<file path="src/rtl/ram_arb_pkg.sv">
// Shared types and constants for the two-port RAM arbiter (ram_arb_2port, rr_arb2).
// Optional build macro: RAM_ARB_FIXED_PRIO_EN selects fixed priority instead of round-robin.
package ram_arb_pkg;

    localparam int ADDR_W_DEF = 10;
    localparam int DATA_W_DEF = 8;
    localparam int RD_LAT_MAX = 4;
    // Latency counter must hold RD_LAT_MAX itself, not just RD_LAT_MAX-1.
    localparam int LAT_CNT_W  = $clog2(RD_LAT_MAX + 1);

    typedef logic req_id_t;

    typedef enum logic [1:0] {
        IDLE   = 2'd0,
        ISSUE  = 2'd1,
        RDWAIT = 2'd2
    } state_t;

endpackage

</file>
<file path="src/rtl/ram_arb_2port_rr_arb2.sv">
// Two-way winner pick. Round-robin with a toggling pointer by default;
// fixed priority (requester 0 always wins) when RAM_ARB_FIXED_PRIO_EN is defined.
module rr_arb2
    import ram_arb_pkg::*;
(
`ifndef RAM_ARB_FIXED_PRIO_EN
    input  logic    clk,
    input  logic    rst,
    input  logic    update,
`endif
    input  logic    req0,
    input  logic    req1,
    output logic    vld,
    output req_id_t win_id
);

    assign vld = req0 | req1;

`ifdef RAM_ARB_FIXED_PRIO_EN

    always_comb begin
        win_id = req0 ? 1'b0 : 1'b1;
    end

`else

    logic rr_ptr;

    always_comb begin
        win_id = 1'b0;
        if (req0 && req1) begin
            win_id = rr_ptr;
        end else if (req1) begin
            win_id = 1'b1;
        end
    end

    // The pointer only moves when contention was actually resolved.
    always_ff @(posedge clk or posedge rst) begin
        if (rst) begin
            rr_ptr <= 1'b0;
        end else if (update && req0 && req1) begin
            rr_ptr <= ~rr_ptr;
        end
    end

`endif

endmodule

</file>
<file path="src/rtl/ram_arb_2port.sv">
// Arbiter/sequencer owning a single-port RAM on behalf of two requesters.
// Optional build macro: RAM_ARB_FIXED_PRIO_EN (fixed priority, requester 0 wins contention).
module ram_arb_2port
    import ram_arb_pkg::*;
#(
    parameter int ADDR_W = ADDR_W_DEF,
    parameter int DATA_W = DATA_W_DEF,
    parameter int RD_LAT = 1
) (
    input  logic              clk,
    input  logic              rst,
    input  logic              req0,
    input  logic              we0,
    input  logic [ADDR_W-1:0] addr0,
    input  logic [DATA_W-1:0] wdata0,
    output logic              gnt0,
    output logic              rvalid0,
    output logic [DATA_W-1:0] rdata0,
    input  logic              req1,
    input  logic              we1,
    input  logic [ADDR_W-1:0] addr1,
    input  logic [DATA_W-1:0] wdata1,
    output logic              gnt1,
    output logic              rvalid1,
    output logic [DATA_W-1:0] rdata1,
    output logic              ram_en,
    output logic [ADDR_W-1:0] ram_address,
    output logic [DATA_W-1:0] ram_datain,
    input  logic [DATA_W-1:0] ram_dataout
);

    state_t                 state;
    state_t                 state_nxt;
    logic                   latch;
    logic                   arb_vld;
    req_id_t                arb_id;
    logic                   cmd_we;
    logic [ADDR_W-1:0]      cmd_addr;
    logic [DATA_W-1:0]      cmd_wdata;
    req_id_t                cmd_id;
    logic [LAT_CNT_W-1:0]   lat_cnt;
    logic                   lat_done;

    rr_arb2 u_arb (
`ifndef RAM_ARB_FIXED_PRIO_EN
        .clk    (clk),
        .rst    (rst),
        .update (latch),
`endif
        .req0   (req0),
        .req1   (req1),
        .vld    (arb_vld),
        .win_id (arb_id)
    );

    assign lat_done = (lat_cnt == LAT_CNT_W'(1));

    always_ff @(posedge clk or posedge rst) begin
        if (rst) begin
            state <= IDLE;
        end else begin
            state <= state_nxt;
        end
    end

    // Requests are only looked at in IDLE; every other state runs to completion.
    always_comb begin
        state_nxt = state;
        latch     = 1'b0;
        case (state)
            IDLE: begin
                if (arb_vld) begin
                    state_nxt = ISSUE;
                    latch     = 1'b1;
                end
            end
            ISSUE: begin
                state_nxt = cmd_we ? IDLE : RDWAIT;
            end
            RDWAIT: begin
                if (lat_done) begin
                    state_nxt = IDLE;
                end
            end
            default: begin
                state_nxt = IDLE;
            end
        endcase
    end

    always_ff @(posedge clk or posedge rst) begin
        if (rst) begin
            cmd_we    <= 1'b0;
            cmd_addr  <= '0;
            cmd_wdata <= '0;
            cmd_id    <= 1'b0;
        end else if (latch) begin
            cmd_we    <= arb_id ? we1    : we0;
            cmd_addr  <= arb_id ? addr1  : addr0;
            cmd_wdata <= arb_id ? wdata1 : wdata0;
            cmd_id    <= arb_id;
        end
    end

    // Counter is loaded as the read leaves ISSUE, so it hits 0 on edge +1+RD_LAT.
    always_ff @(posedge clk or posedge rst) begin
        if (rst) begin
            lat_cnt <= '0;
        end else if (state == ISSUE && !cmd_we) begin
            lat_cnt <= LAT_CNT_W'(RD_LAT);
        end else if (state == RDWAIT) begin
            lat_cnt <= lat_cnt - LAT_CNT_W'(1);
        end
    end

    always_ff @(posedge clk or posedge rst) begin
        if (rst) begin
            rvalid0 <= 1'b0;
            rvalid1 <= 1'b0;
            rdata0  <= '0;
            rdata1  <= '0;
        end else begin
            rvalid0 <= 1'b0;
            rvalid1 <= 1'b0;
            if (state == RDWAIT && lat_done) begin
                if (cmd_id) begin
                    rvalid1 <= 1'b1;
                    rdata1  <= ram_dataout;
                end else begin
                    rvalid0 <= 1'b1;
                    rdata0  <= ram_dataout;
                end
            end
        end
    end

    assign gnt0        = (state == ISSUE) && !cmd_id;
    assign gnt1        = (state == ISSUE) &&  cmd_id;
    assign ram_en      = (state == ISSUE) &&  cmd_we;
    assign ram_address = cmd_addr;
    assign ram_datain  = cmd_wdata;

endmodule
</file>
<file path="config.mk">
export PLATFORM = ihp-sg13g2
export DESIGN_NAME = ram_arb_2port
export DESIGN_NICKNAME = d
export VERILOG_FILES = /design/src/rtl/ram_arb_pkg.sv /design/src/rtl/ram_arb_2port_rr_arb2.sv /design/src/rtl/ram_arb_2port.sv
export SDC_FILE = /design/constraint.sdc
export NUM_CORES = 1
export LEC_CHECK = 0
export BUFFER_PORTS_ARGS = -buffer_cell sg13g2_buf_1
export CELL_PAD_IN_SITES_DETAIL_PLACEMENT = 0
export CELL_PAD_IN_SITES_GLOBAL_PLACEMENT = 2
export CORE_MARGIN = 20
export CORE_UTILIZATION = 32
export CTS_CLUSTER_DIAMETER = 60
export CTS_CLUSTER_SIZE = 7
export DETAILED_ROUTE_END_ITERATION = 8
export MAX_ROUTING_LAYER = Metal4
export PLACE_DENSITY = 0.83
export SETUP_SLACK_MARGIN = 0.2
export SYNTH_ARGS = -nofsm -noshare
export SYNTH_HDL_FRONTEND = slang
export SYNTH_SLANG_ARGS = --single-unit
</file>
<file path="constraint.sdc">
create_clock -name clk -period 1.25 [get_ports clk]
set_clock_uncertainty 0.1 [all_clocks]
set_input_delay 0.0625 -clock clk [delete_from_list [all_inputs] [get_ports clk]]
set_output_delay 0.0625 -clock clk [all_outputs]
set_load 0.05 [all_outputs]
</file>
<file path="ihp-sg13g2_excerpts/config.mk">
# From ihp-sg13g2/config.mk (excerpt)
# The design's config.mk overrides what is set with ?=.
export DONT_USE_CELLS += \
sg13g2_lgcp_1 \
sg13g2_sighold \
sg13g2_slgcp_1 \
sg13g2_dfrbp_2
export CORE_MARGIN ?= 17.5
export PLACE_DENSITY ?= 0.65
export MIN_ROUTING_LAYER    ?= Metal2
export MAX_ROUTING_LAYER    ?= Metal5
</file>
<file path="ihp-sg13g2_excerpts/tech.lef">
# From ihp-sg13g2/lef/sg13g2_tech.lef (excerpt)
LAYER Metal1
  TYPE ROUTING ;
  DIRECTION HORIZONTAL ;
  PITCH 0.42 ;
  WIDTH 0.16 ;
END Metal1
LAYER Metal2
  TYPE ROUTING ;
  DIRECTION VERTICAL ;
  PITCH 0.48 ;
  WIDTH 0.20 ;
END Metal2
LAYER Metal3
  TYPE ROUTING ;
  DIRECTION HORIZONTAL ;
  PITCH 0.42 ;
  WIDTH 0.20 ;
END Metal3
LAYER Metal4
  TYPE ROUTING ;
  DIRECTION VERTICAL ;
  PITCH 0.48 ;
  WIDTH 0.20 ;
END Metal4
LAYER Metal5
  TYPE ROUTING ;
  DIRECTION HORIZONTAL ;
  PITCH 0.42 ;
  WIDTH 0.20 ;
END Metal5
# From ihp-sg13g2/lef/sg13g2_stdcell.lef (excerpt)
SITE CoreSite
  CLASS CORE ;
  SIZE 0.48 BY 3.78 ;
END CoreSite
</file>
<file path="ihp-sg13g2_excerpts/setRC.tcl">
# From ihp-sg13g2/setRC.tcl (excerpt)
# kohm/um and pF/um, for estimates until the routed wires are extracted.
set_layer_rc -layer Metal2 -resistance 2.53519E-03 -capacitance 1.69121E-04
set_layer_rc -layer Metal3 -resistance 1.54329E-03 -capacitance 1.82832E-04
set_layer_rc -layer Metal4 -resistance 6.31424E-04 -capacitance 1.66454E-04
set_layer_rc -layer Metal5 -resistance 6.84051E-04 -capacitance 8.57431E-05
set_wire_rc -signal -resistance 2.07259E-03 -capacitance 1.73072E-04
set_wire_rc -clock -resistance 2.48603E-03 -capacitance 1.44812E-04
</file>
<file path="ihp-sg13g2_excerpts/cells.lib">
/* An excerpt, not the whole library; the values are those that the flow read. Cells: for some kinds
   of gate, the type with the most total area after synthesis (run 1). It also covers part of the
   worst setup path after synthesis (run 1). Some of that path's arcs have their delay table, in
   full. Where several tables fit an arc's edges, the slowest sets its delay; tables that set no
   delay on this path are left out. Further tables are examples, with their first few index points
   only. Everything else is left out. */
/* ihp-sg13g2/lib/sg13g2_stdcell_typ_1p20V_25C.lib */
library (sg13g2_stdcell_typ_1p20V_25C) {
  delay_model : table_lookup;
  capacitive_load_unit (1,pf);
  leakage_power_unit : "1pW";
  time_unit : "1ns";
  voltage_unit : "1V";
  nom_temperature : 25;
  nom_voltage : 1.2;
  operating_conditions (sg13g2_stdcell_typ_1p20V_25C) {
    process : 1;
    temperature : 25;
    voltage : 1.2;
  }
  power_lut_template (POWER_7x7ds1) {
    variable_1 : input_transition_time;
    variable_2 : total_output_net_capacitance;
  }
  lu_table_template (TIMING_DELAY_7x7ds1) {
    variable_1 : input_net_transition;
    variable_2 : total_output_net_capacitance;
  }
  power_lut_template (passive_POWER_7x1ds1) {
    variable_1 : input_transition_time;
  }
  cell (sg13g2_a221oi_1) {
    area : 14.5152;
    cell_leakage_power : 157.856;
    pin (Y) {
      direction : "output";
      function : "!((A1*A2)+(B1*B2)+C1)";
      max_capacitance : 0.3;
      internal_power () {
        related_pin : "C1";
        rise_power (POWER_7x7ds1) {
          index_1 ("0.0186, 0.0966");
          index_2 ("0.001, 0.0234, 0.039");
          values ( \
            "0.00379407, 0.00411218, 0.00411324", \
            "0.0036482, 0.00386888, 0.00390409" \
          );
        }
      }
    }
    pin (A1) {
      direction : "input";
      capacitance : 0.00296655;
      rise_capacitance : 0.00294125;
      fall_capacitance : 0.00299185;
    }
    pin (A2) {
      direction : "input";
      capacitance : 0.00300247;
      rise_capacitance : 0.00305076;
      fall_capacitance : 0.00295419;
    }
    pin (B1) {
      direction : "input";
      capacitance : 0.00292453;
      rise_capacitance : 0.00291621;
      fall_capacitance : 0.00293285;
    }
    pin (B2) {
      direction : "input";
      capacitance : 0.00302059;
      rise_capacitance : 0.00308525;
      fall_capacitance : 0.00295594;
    }
    pin (C1) {
      direction : "input";
      capacitance : 0.0028559;
      rise_capacitance : 0.00293337;
      fall_capacitance : 0.00277843;
    }
  }
  cell (sg13g2_and2_1) {
    area : 9.072;
    cell_leakage_power : 137.61;
    pin (X) {
      direction : "output";
      function : "(A*B)";
      max_capacitance : 0.3;
    }
    pin (A) {
      direction : "input";
      capacitance : 0.00254256;
      rise_capacitance : 0.00254437;
      fall_capacitance : 0.00254074;
    }
    pin (B) {
      direction : "input";
      capacitance : 0.00253612;
      rise_capacitance : 0.0025895;
      fall_capacitance : 0.00248274;
    }
  }
  cell (sg13g2_dfrbpq_1) {
    area : 48.9888;
    cell_leakage_power : 510.516;
    pin (Q) {
      direction : "output";
      function : "IQ";
      max_capacitance : 0.3;
      timing () {
        related_pin : "CLK";
        timing_sense : non_unate;
        timing_type : rising_edge;
        cell_fall (TIMING_DELAY_7x7ds1) {
          index_1 ("0.0186, 0.0966, 0.174, 0.3294, 0.6408, 1.263, 2.5074");
          index_2 ("0.001, 0.0234, 0.039, 0.0648, 0.108, 0.18, 0.3");
          values ( \
            "0.154285, 0.209118, 0.243731, 0.300859, 0.396453, 0.555453, 0.820278", \
            "0.191894, 0.246853, 0.281603, 0.338701, 0.434144, 0.593605, 0.857955", \
            "0.217177, 0.272107, 0.306819, 0.363899, 0.459339, 0.618299, 0.883161", \
            "0.253708, 0.308658, 0.343414, 0.400468, 0.495945, 0.654813, 0.919667", \
            "0.304544, 0.359502, 0.394272, 0.451322, 0.546755, 0.705678, 0.97054", \
            "0.373717, 0.428682, 0.463415, 0.520528, 0.615938, 0.774976, 1.03977", \
            "0.460282, 0.51517, 0.549932, 0.607023, 0.702482, 0.861511, 1.12629" \
          );
        }
      }
    }
    pin (CLK) {
      direction : "input";
      capacitance : 0.00276968;
      rise_capacitance : 0.00296935;
      fall_capacitance : 0.00253673;
      internal_power () {
        rise_power (passive_POWER_7x1ds1) {
          index_1 ("0.0186, 0.0966, 0.174");
          values ( \
            "0.0110468, 0.0106605, 0.0106869" \
          );
        }
      }
    }
    pin (D) {
      direction : "input";
      capacitance : 0.00141962;
      rise_capacitance : 0.00140953;
      fall_capacitance : 0.00142972;
    }
    pin (RESET_B) {
      direction : "input";
      capacitance : 0.00508666;
      rise_capacitance : 0.00509659;
      fall_capacitance : 0.00507838;
    }
    ff (IQ,IQN) {
      clear : "RESET_B'";
      clocked_on : "CLK";
      next_state : "D";
    }
  }
  cell (sg13g2_mux2_1) {
    area : 18.144;
    cell_leakage_power : 246.339;
    pin (X) {
      direction : "output";
      function : "(!S*A0)+(S*A1)";
      max_capacitance : 0.3;
      timing () {
        related_pin : "S";
        timing_sense : negative_unate;
        timing_type : combinational;
        when : "(A0 * !A1)";
        cell_fall (TIMING_DELAY_7x7ds1) {
          index_1 ("0.0186, 0.0966, 0.174, 0.3294, 0.6408, 1.263, 2.5074");
          index_2 ("0.001, 0.0234, 0.039, 0.0648, 0.108, 0.18, 0.3");
          values ( \
            "0.138607, 0.204684, 0.240811, 0.299048, 0.395457, 0.555442, 0.821987", \
            "0.171992, 0.237997, 0.274246, 0.332492, 0.428918, 0.58914, 0.855724", \
            "0.193266, 0.259153, 0.295551, 0.353757, 0.450214, 0.610351, 0.876965", \
            "0.223782, 0.289763, 0.326061, 0.384371, 0.480781, 0.640974, 0.90745", \
            "0.268417, 0.334422, 0.370815, 0.429111, 0.525507, 0.685743, 0.952196", \
            "0.330238, 0.396961, 0.433315, 0.491585, 0.588106, 0.748273, 1.01484", \
            "0.412935, 0.481315, 0.517845, 0.576458, 0.672935, 0.833431, 1.0999" \
          );
        }
      }
    }
    pin (A0) {
      direction : "input";
      capacitance : 0.00278055;
      rise_capacitance : 0.00282301;
      fall_capacitance : 0.00273808;
    }
    pin (A1) {
      direction : "input";
      capacitance : 0.00288461;
      rise_capacitance : 0.0029269;
      fall_capacitance : 0.00284232;
    }
    pin (S) {
      direction : "input";
      capacitance : 0.00505031;
      rise_capacitance : 0.00509659;
      fall_capacitance : 0.00500403;
    }
  }
  cell (sg13g2_nand2b_2) {
    area : 14.5152;
    pin (Y) {
      direction : "output";
      function : "!(!A_N*B)";
      max_capacitance : 0.6;
      timing () {
        related_pin : "A_N";
        timing_sense : positive_unate;
        timing_type : combinational;
        cell_fall (TIMING_DELAY_7x7ds1) {
          index_1 ("0.0186, 0.0966, 0.174, 0.3294, 0.6408, 1.263, 2.5074");
          index_2 ("0.001, 0.0468, 0.078, 0.1296, 0.216, 0.36, 0.6");
          values ( \
            "0.0842136, 0.188233, 0.254974, 0.364938, 0.548765, 0.855287, 1.36588", \
            "0.122387, 0.226631, 0.293458, 0.40356, 0.587554, 0.894106, 1.40512", \
            "0.148539, 0.254066, 0.320917, 0.431082, 0.615266, 0.92166, 1.43262", \
            "0.18721, 0.295218, 0.362141, 0.472347, 0.656424, 0.963047, 1.47398", \
            "0.240283, 0.354225, 0.421262, 0.53126, 0.715459, 1.02227, 1.53309", \
            "0.305728, 0.43165, 0.497936, 0.608675, 0.79228, 1.09934, 1.60973", \
            "0.386684, 0.53154, 0.601177, 0.71073, 0.894434, 1.20021, 1.71059" \
          );
        }
      }
    }
    pin (A_N) {
      direction : "input";
      capacitance : 0.00219968;
      rise_capacitance : 0.00223209;
      fall_capacitance : 0.00216728;
    }
    pin (B) {
      direction : "input";
      capacitance : 0.00561566;
      rise_capacitance : 0.00570838;
      fall_capacitance : 0.00552294;
    }
  }
  cell (sg13g2_o21ai_1) {
    area : 9.072;
    cell_leakage_power : 126.64;
    pin (Y) {
      direction : "output";
      function : "!((A1+A2)*B1)";
      max_capacitance : 0.3;
    }
    pin (A1) {
      direction : "input";
      capacitance : 0.00337155;
      rise_capacitance : 0.00346418;
      fall_capacitance : 0.00327892;
    }
    pin (A2) {
      direction : "input";
      capacitance : 0.0033406;
      rise_capacitance : 0.00352754;
      fall_capacitance : 0.00315366;
    }
    pin (B1) {
      direction : "input";
      capacitance : 0.00320963;
      rise_capacitance : 0.00329962;
      fall_capacitance : 0.00311964;
    }
  }
}
</file>
==> Cells and area after synthesis (run 1), for the excerpt's cell types <==
{ "synth_cell_usage": {"columns": ["lib_cell", "n", "area_um2"], "rows": [
  ["dfrbpq_1", 44, 2155.5],
  ["a221oi_1", 20, 290.3],
  ["mux2_1", 16, 290.3],
  ["o21ai_1", 22, 199.6],
  ["and2_1", 20, 181.4],
  ["nand2b_2", 2, 29.0],
  ["types not in the excerpt (18)", 88, 808.5],
  ["total", 212, 3954.7]
]} }

==> Cell delays on the worst setup path before layout (run 1) <==
Ideal clock, no wire load.
{ "synth_launch": {"path_type": "flip-flop to flip-flop", "launch_clock_arrival_ns": 0.0000} }
{ "synth_arcs": {"columns": ["lib_cell", "pins", "edge_in_out", "input_transition_ns", "fanout", "output_load_pF", "arc_delay_ns", "t_out_ns"], "rows": [
  ["dfrbpq_1", "CLK to Q", "rise to fall", 0.0000, 7, 0.0189, 0.1891, 0.1891],
  ["nand2b_2", "A_N to Y", "fall to fall", 0.0658, 4, 0.0189, 0.1481, 0.3372],
  ["nor4_2", "D to Y", "fall to rise", 0.0811, 1, 0.0087, 0.1286, 0.4658],
  ["buf_8", "A to X", "rise to rise", 0.1394, 9, 0.0422, 0.1239, 0.5897],
  ["mux2_1", "S to X", "rise to fall", 0.0394, 1, 0.0014, 0.1488, 0.7385]
]} }
{ "synth_path_end": {"t_arrival_ns": 0.7385, "t_required_ns": 1.0266, "slack_ns": 0.2882} }

==> results.txt, run 1 <==
Clock-pin transition on the worst setup and hold timing paths - 0.05 ns
Initial core utilization - 33.7%
Startpoint types - register
Row cnt - 28
Initial antenna violation count - 0
Wire length after detailed routing - 9.42 mm
Synthesized area - 3960 um2
CP max FO - 8
Vias - 2,019
Die W - 151 um
PwrDens - 1130 nW/um2
Share of cells above drive strength 1 - 10.4%
Cells after Synth - 212
Die Area - 22,900 um2
Top-count cell post-synth - dfrbpq_1
Vias in the first global route - 2,178
Synth top cells by count - dfrbpq_1 (44), inv_1 (24), o21ai_1 (22), a221oi_1 (20), and2_1 (20)
Fin nets - 415
Skew-Pair Late Insertion Delay - 0.23 ns
DR iter-0 viols - 94
Max-fanout violation count - 0
Final period util - 82.7%
Ys flop type - dfrbpq_1
Max Freq - 0.967 GHz
Root Buffer - buf_4
PortBufs - 88
Dominant cell type by area after synthesis - dfrbpq_1
Avg Cell Area, Syn - 18.7 um2
Routed Antenna Nets - 0
Synth top area cells - dfrbpq_1 (55%), a221oi_1 (7.3%), mux2_1 (7.3%)
Setup WS post-layout - 0.216 ns
CTS Buf Count - 9
Tot GR Track Use - 7.60%
CTS tree - built
Final setup vio count - 0
Vias/cell - 5.50
Clock Tree Buf Depth - 2
Yosys cell types - 24
Ports - 89
Max VDD drop - 11.3 mV
Hold Crit Class - in2reg
Sequential share of the synthesized area - 54.5%
Post-Syn Nets - 262
Setup CP Type - reg2reg
Placer Congestion - 0.688
Max_cap viols - 0
Core area - 11,700 um2
WP data arrival - 1.04 ns
FF+latch count, synth - 44
Max Slew Vio Count - 0
Pre-CTS setup slack - 0.109 ns
FF-to-FF path depth - 4
Area delta synth->final - 37.1%
Fin. Hold Viols - 0
Antenna Cells - 0
Leakage - 422 nW
Largest net degree at the start of global routing - 9
Chip height - 151 um
Fin Hold WS - 0.0376 ns
Synth top area share - 54.5%
H-tree depth - 3
DP Wirelength - 7.36 mm
CP required - 1.26 ns
Total power - 6.13 mW
Drt drc - 0
Fillcell total - 733
Crit path time final - 1.03 ns
Worst hold stages - 4
GRT overflow - 0
Outcome - finished, final reports clean
Clock sink count - 44
Tap cell count - 0
Nature of the critical path endpoint - register
Unrepaired setup endpoints after global routing - true
Max_slew headroom - 90.1%
Yosys Warn Count - 1
First-pass DRT Iterations - 4
Tightest Pin Transition - 0.249 ns
Setup TNS - 0 ns
Post-DR wirelength/cell - 25.7 um
Post-layout util - 46.2%
First-pass GRT wire length - 13.7 mm
[area by class of cell]
type,count,area (um2),share of cell area (%)
Timing Repair Buffer,159,1490,27.5
Clock inverter,4,21.8,0.402
Sequential cell,44,2160,39.9
Multi-Input combinational cell,126,1480,27.2
Clock buffer,9,131,2.41
Inverter,25,140,2.58
[final timing paths]
path | start | endpoint | slack, ns
min in group asynchronous | rst | ram_datain[2] | 0.36
max | lat_cnt[1] | rdata1[7] | 0.22
max in group asynchronous | rst | ram_address[3] | 0.33
min | addr1[4] | ram_address[4] | 0.04
max reg2reg | lat_cnt[1] | rdata1[7] | 0.22
min reg2reg | ram_datain[6] | ram_datain[6] | 0.20
[cell usage in the layout, fill, tap and decap left out, drive strengths merged, types with 7 or more instances in the layout]
cell / count
dlygate4sd3: 29
mux2: 16
dfrbpq: 44
inv: 29
nor2: 7
and2: 20
o21ai: 22
buf: 139
a221oi: 20
a22oi: 19
[what timing repair did]
item | in CTS | in global routing
endpoints found under the hold margin | 39 | 2
gates resized for setup | 9 | 13
setup buffers | 3 | 6
endpoints found under the setup margin | 17 | 33
pin swaps | 2 | 2
hold buffers | 28 | 1
[through the flow]
stage                     std cells  cell area, um2
final                           367            5420
after global routing            367            5420
after CTS                       360            5320
after detailed placement        316            4650
after global placement          316            4650
after floorplan                 212            3960
[state kept, by name (all words and copies together), names as in the netlist]
| signal | count |
|---|---|
| rvalid1 | 1 |
| lat_cnt | 3 |
| rvalid0 | 1 |
| rdata1 | 8 |
| cmd_we | 1 |
| rdata0 | 8 |
| u_arb.rr_ptr | 1 |
| cmd_id | 1 |
| state | 2 |
| ram_address | 10 |
| ram_datain | 8 |
[power by group]
group / switching, mW / total (mW) / internal, mW
Clock: 0.311 / 0.585 / 0.274
Combinational: 1.70 / 2.50 / 0.800
Sequential: 0.241 / 3.04 / 2.80
[cell families after synthesis]
logic type,Yosys count,share of synthesized area [%]
buffers and inverters,42,8.44
and+or+nand+nor,45,10.9
muxes,16,7.34
DFF,44,54.5
AOI/OAI and AO/OA,63,18.1
xor gates and xnor gates,2,0.734
[worst max-delay path: stages (launching register included)]
cell and delay, ns:
dfrbpq_2 0.19, nand2b_2 0.12, nor4_2 0.20, buf_8 0.14, mux2_1 0.16
[per-layer routing]
| metal | routed length, um | vias up | global-route usage (%) |
|---|---|---|---|
| Metal3 | 4620 | 31 | 9.49 |
| Metal2 | 4680 | 888 | 12.7 |
| Metal1 | - | 1100 | - |
| Metal4 | 114 | 0 | 0 |
| Metal5 | 0 | - | - |
Power figures use the tool's default switching activity.
==> run 2, diff against run 1 <==
==> constraint.sdc (replaced) <==
create_clock -name clk -period 1 [get_ports clk]
set_clock_uncertainty 0.1 [all_clocks]
set_input_delay 0.05 -clock clk [delete_from_list [all_inputs] [get_ports clk]]
set_output_delay 0.05 -clock clk [all_outputs]
set_load 0.05 [all_outputs]
==> run 2 against run 1 <==
Against the previous run:
- highest routed layer unchanged
- sequential cell count stayed put
- sequential power up 24%
- routed wire length rose by 1.9%
- total power is 34% higher
- sequential share of layout area fell by 2.2 points
- register-to-register slack lost 0.25 ns
- utilization rose by 2.7 points
- the run now ends with negative setup slack unresolved
- clock power rose by 35%
- largest cell class unchanged
- critical path depth is 1 higher
- setup slack lost 0.25 ns
==> results.txt, run 2 (synthesis gave the netlist of run 1 again) <==
Outcome - complete, but fails checks
Violated checks - negative setup slack
Root Buffer - buf_4
Skew-Pair Late Insertion Delay - 0.24 ns
Antenna Cells - 0
Fin nets - 427
Hold Crit Class - in2reg
Share of cells above drive strength 1 - 22.8%
Final setup vio count - 18
Wire length after detailed routing - 9.60 mm
Max_slew headroom - 91.3%
Switching pwr - 2.91 mW
Tot GR Track Use - 7.85%
Max-fanout violation count - 0
Critical hold path startpoint - req1
Largest net degree at the start of global routing - 9
Die Area - 22,900 um2
CP max FO - 4
CP required - 0.85 ns
Core area - 11,700 um2
Routed length on Metal3 - 4.72 mm
Commonest non-fill, non-tap cell in the layout - buf_1
Fillcell total - 707
FF-to-FF path depth - 5
Chip height - 151 um
Max Freq - 0.969 GHz
Startpoint types - register
Clock Tree Buf Depth - 2
Max Slew Vio Count - 0
H-tree depth - 3
FF-to-FF setup slack - -0.03 ns
Clock-pin transition on the worst setup and hold timing paths - 0.05 ns
Setup WS post-layout - -0.0323 ns
Metal2 wire length - 4.65 mm
Unrepaired setup endpoints after global routing - true
Final period util - 103%
Fin Hold WS - 0.0152 ns
Nature of the critical path endpoint - primary output
DR iter-0 viols - 117
Cells after DPL - 328
CTS Buf Count - 9
PwrDens - 1430 nW/um2
Leakage - 410 nW
PortBufs - 88
Ports - 89
Total power - 8.20 mW
Die W - 151 um
Initial core utilization - 33.7%
Non-filler instance count after layout - 382
Drt drc - 0
Vias - 2,079
First-pass DRT Iterations - 6
Initial antenna violation count - 0
Post-DR wirelength/cell - 25.1 um
First-pass GRT wire length - 14.0 mm
Vias/cell - 5.44
DP Wirelength - 7.51 mm
Max VDD drop - 11.0 mV
Tap cell count - 0
GRT overflow - 0
CTS tree - built
Worst hold stages - 4
Fin. Hold Viols - 0
Clock sink count - 44
Row cnt - 28
Gate power share - 44.3%
Clock network power share - 9.7%
Placer Congestion - 0.656
Max FFs per register - 10
Setup CP Type - reg2out
Area delta synth->final - 45.0%
Pint - 5.28 mW
Hold EP - cmd_id
FF-to-FF Start - state[1]
Metal4 wire len - 220 um
Routed Antenna Nets - 0
WP data arrival - 0.88 ns
Critical R2R Capture - rdata1[2]
Max_cap viols - 0
Setup TNS - -0.345 ns
Sw Ratio - 35.5%
Fraction of power consumed by sequential logic - 46.0%
Vias in the first global route - 2,169
Commonest non-fill, non-tap cells in the layout - buf_1 (84), buf_2 (48), dfrbpq_1 (41), dlygate4sd3_1 (29), inv_1 (27)
Tightest Pin Transition - 0.218 ns
Crit path time final - 1.03 ns
==> run 2: final cells by class <==
type	instances	area (um2)	share of cell area [%]
timing repair buffer	171	1770	30.8
sequential	44	2160	37.7
clock buffer	12	152	2.66
multi-input combinational	126	1500	26.1
inverter	25	140	2.44
clock inverter	4	21.8	0.380
==> run 2: critical path: stages, from the launching register on <==
cell and delay, ns:
dfrbpq_2 0.20, buf_8 0.07, nand2b_2 0.11, buf_8 0.09, nor2_2 0.07, buf_8 0.10
==> run 2: per-stage QoR <==
stage	instance area, um2	utilization, %	worst slack [ns]
global placement	4880	41.6	0.0125
CTS	5660	48.3	-0.0407
finish	5740	48.9	-0.0323
detailed placement	4880	41.6	-0.0190
global route	5740	48.9	-0.0994
floorplan	4020	-	0.0562
==> run 2: how the worst max path moves through the flow <==
stage,from,slack (ns),to
after floorplan,lat_cnt[1],0.06,rdata0[0]
after global placement,lat_cnt[1],0.01,rdata0[7]
after detailed placement,lat_cnt[1],-0.02,rdata1[2]
after CTS,state[1],-0.04,rdata1[7]
after global routing,state[1],-0.1,gnt0
final,state[1],-0.03,gnt0
==> run 2: power groups by stage <==
stage	combinational [mW]	sequential, mW	clock, mW
floorplan	1.26	4.89	0
CTS	3.56	3.78	0.823
global route	3.86	3.84	0.883
finish	3.63	3.77	0.792
global placement	3.22	3.80	0
detailed placement	3.24	3.80	0
==> run 2: routing by layer <==
| layer | track usage [%] | part of all wire, % | vias up |
|---|---|---|---|
| Metal1 | - | - | 1125 |
| Metal2 | 13.3 | 48 | 913 |
| Metal3 | 9.68 | 49 | 41 |
| Metal4 | 0 | 2.3 | 0 |
| Metal5 | - | 0 | - |
==> run 2: timing repair <==
item,in CTS,in global routing
setup buffers,8,1
gates cloned,0,0
pin swaps,3,5
hold endpoints to repair,39,2
resized for setup,36,13
setup endpoints to repair,72,56
hold buffers,28,1
==> run 3, diff against run 2 <==
--- a/config.mk
+++ b/config.mk
@@ -8,6 +8,7 @@
 export BUFFER_PORTS_ARGS = -buffer_cell sg13g2_buf_1
 export CELL_PAD_IN_SITES_DETAIL_PLACEMENT = 0
 export CELL_PAD_IN_SITES_GLOBAL_PLACEMENT = 2
+export CORE_ASPECT_RATIO = 0.8
 export CORE_MARGIN = 20
 export CORE_UTILIZATION = 32
 export CTS_CLUSTER_DIAMETER = 60
==> constraint.sdc (replaced) <==
create_clock -name clk -period 1 [get_ports clk]
set_clock_uncertainty 0.1 [all_clocks]
set_input_delay 0.05 -clock clk [delete_from_list [all_inputs] [get_ports clk]]
set_output_delay 0.05 -clock clk [all_outputs]
set_load 0.01 [all_outputs]
==> run 3 against run 2 <==
Against the previous run:
- the run still ends with negative setup slack unresolved
- clock power shrank 0.8%
- largest power group unchanged
- critical endpoint is now rdata1[3]
- combinational power shrank 25%
- worst hold slack lost 0.0075 ns
- sequential cell count is the same
- final cell count grew 2.4%
==> results.txt, run 3 (synthesis gave the netlist of run 1 again) <==
Crit-path slowest cell - dfrbpq_2
CP required - 1.01 ns
Root Buffer - buf_4
Clock Tree Buf Depth - 2
GRT overflow - 0
Share of cells above drive strength 1 - 17.1%
Max_slew headroom - 93.6%
Cells after DPL - 331
Cell chain of the critical path - nand2b_2 > nor4_2 > buf_4 > mux2_1
Initial core utilization - 33.8%
PortBufs - 88
Tot GR Track Use - 8.31%
CTS tree - built
Clock-pin transition on the worst setup and hold timing paths - 0.05 ns
Setup CP Type - reg2reg
Ports - 89
Setup WS post-layout - -0.0556 ns
Row cnt - 25
Max FFs per register - 10
Wire length after detailed routing - 10.3 mm
DR iter-0 viols - 122
Largest stage delay, worst path - 0.19 ns
Drt drc - 0
Total power - 7.30 mW
Die W - 164 um
Largest net degree at the start of global routing - 9
Final instance area - 5900 um2
Crit path time final - 1.06 ns
Commonest non-fill, non-tap cell in the layout - buf_1
Routed Antenna Nets - 0
Final period util - 106%
PwrDens - 1240 nW/um2
Fin. Hold Viols - 0
Outcome - complete, but fails checks
Chip height - 139 um
Final setup vio count - 16
Clock sink count - 44
Metal4 wire len - 295 um
Area delta synth->final - 49.2%
Routed length on Metal3 - 3.92 mm
Vias/cell - 5.40
Commonest non-fill, non-tap cells in the layout - buf_1 (118), dfrbpq_1 (40), dlygate4sd3_1 (29), inv_1 (26), o21ai_1 (22)
Pre-CTS setup slack - -0.0864 ns
Max_cap viols - 0
Max Slew Vio Count - 0
Post-DR wirelength/cell - 26.4 um
WP data arrival - 1.07 ns
Dpl cell area - 4840 um2
Fillcell total - 678
Skew-Pair Late Insertion Delay - 0.23 ns
Unrepaired setup endpoints after global routing - true
Fin Hold WS - 0.00777 ns
First-pass DRT Iterations - 4
Tap cell count - 0
Vias - 2,113
H-tree depth - 3
Tightest Pin Transition - 0.161 ns
Non-filler instance count after layout - 391
Max VDD drop - 17.6 mV
Nature of the critical path endpoint - register
CP startpoint - lat_cnt[1]
DP Wirelength - 7.83 mm
Violated checks - negative setup slack
Vias in the first global route - 2,169
Max-fanout violation count - 0
Hold Crit Class - in2async
First-pass GRT wire length - 15.1 mm
Max Freq - 0.947 GHz
Leakage - 406 nW
CP max FO - 6
CTS Buf Count - 9
Metal2 wire length - 6.09 mm
Startpoint types - register
Core area - 11,700 um2
Die Area - 22,900 um2
Placer Congestion - 0.660
FF-to-FF Start - lat_cnt[1]
Fin nets - 436
Antenna Cells - 0
Initial antenna violation count - 0
run 3: power breakdown:
group | switching, mW | internal (mW)
sequential | 0.295 | 3.50
clock | 0.409 | 0.376
combinational | 1.27 | 1.45
run 3: layout make-up:
cell class                      instances  area (um2)  share of cell area (%)
Timing Repair Buffer                  180        1900                    32.2
Sequential cell                        44        2160                    36.6
Clock buffer                           12         152                    2.58
Inverter                               25         152                    2.58
Clock inverter                          4        21.8                   0.369
Multi-Input combinational cell        126        1510                    25.6
run 3: path summary, 6_finish.rpt:
| kind | to | slack (ns) | cells after the start |
|---|---|---|---|
| max in group asynchronous | rdata0[5] | 0.51 | 4 |
| worst min-delay path | ram_address[9] | 0.008 | 2 |
| min in group clk | ram_datain[7] | 0.03 | 4 |
| worst max-delay path | rdata1[3] | -0.06 | 4 |
| worst min register to register | ram_address[1] | 0.20 | 2 |
| worst max register to register | rdata1[3] | -0.06 | 4 |
run 3: layer usage:
| metal | vias up | track usage (%) | part of all wire, % |
|---|---|---|---|
| Metal1 | 1143 | - | - |
| Metal2 | 928 | 16.7 | 59 |
| Metal3 | 42 | 8.24 | 38 |
| Metal4 | 0 | 0 | 2.9 |
| Metal5 | - | - | 0 |
run 3: timing repair:
action / CTS / global route
pin swaps: 11 / 15
gates resized for setup: 36 / 15
setup buffers: 8 / 7
endpoints found under the setup margin: 47 / 47
endpoints found under the hold margin: 36 / 1
hold buffers: 28 / 1
run 3: worst max-delay path, delay by kind of cell, from the launching register on:
| kind | cells | cell delay (ns) |
|---|---|---|
| simple gates | 2 | 0.32 |
| buf+inv | 1 | 0.17 |
| mux | 1 | 0.17 |
| flops | 1 | 0.19 |
run 3: stage by stage:
stage | TNS (ns) | util (%)
after floorplan | 0 | -
after CTS | -1.03 | 48.9
final | -0.666 | 50.4
after global placement | 0 | 41.3
after detailed placement | -0.851 | 41.3
after global routing | -1.41 | 50.4
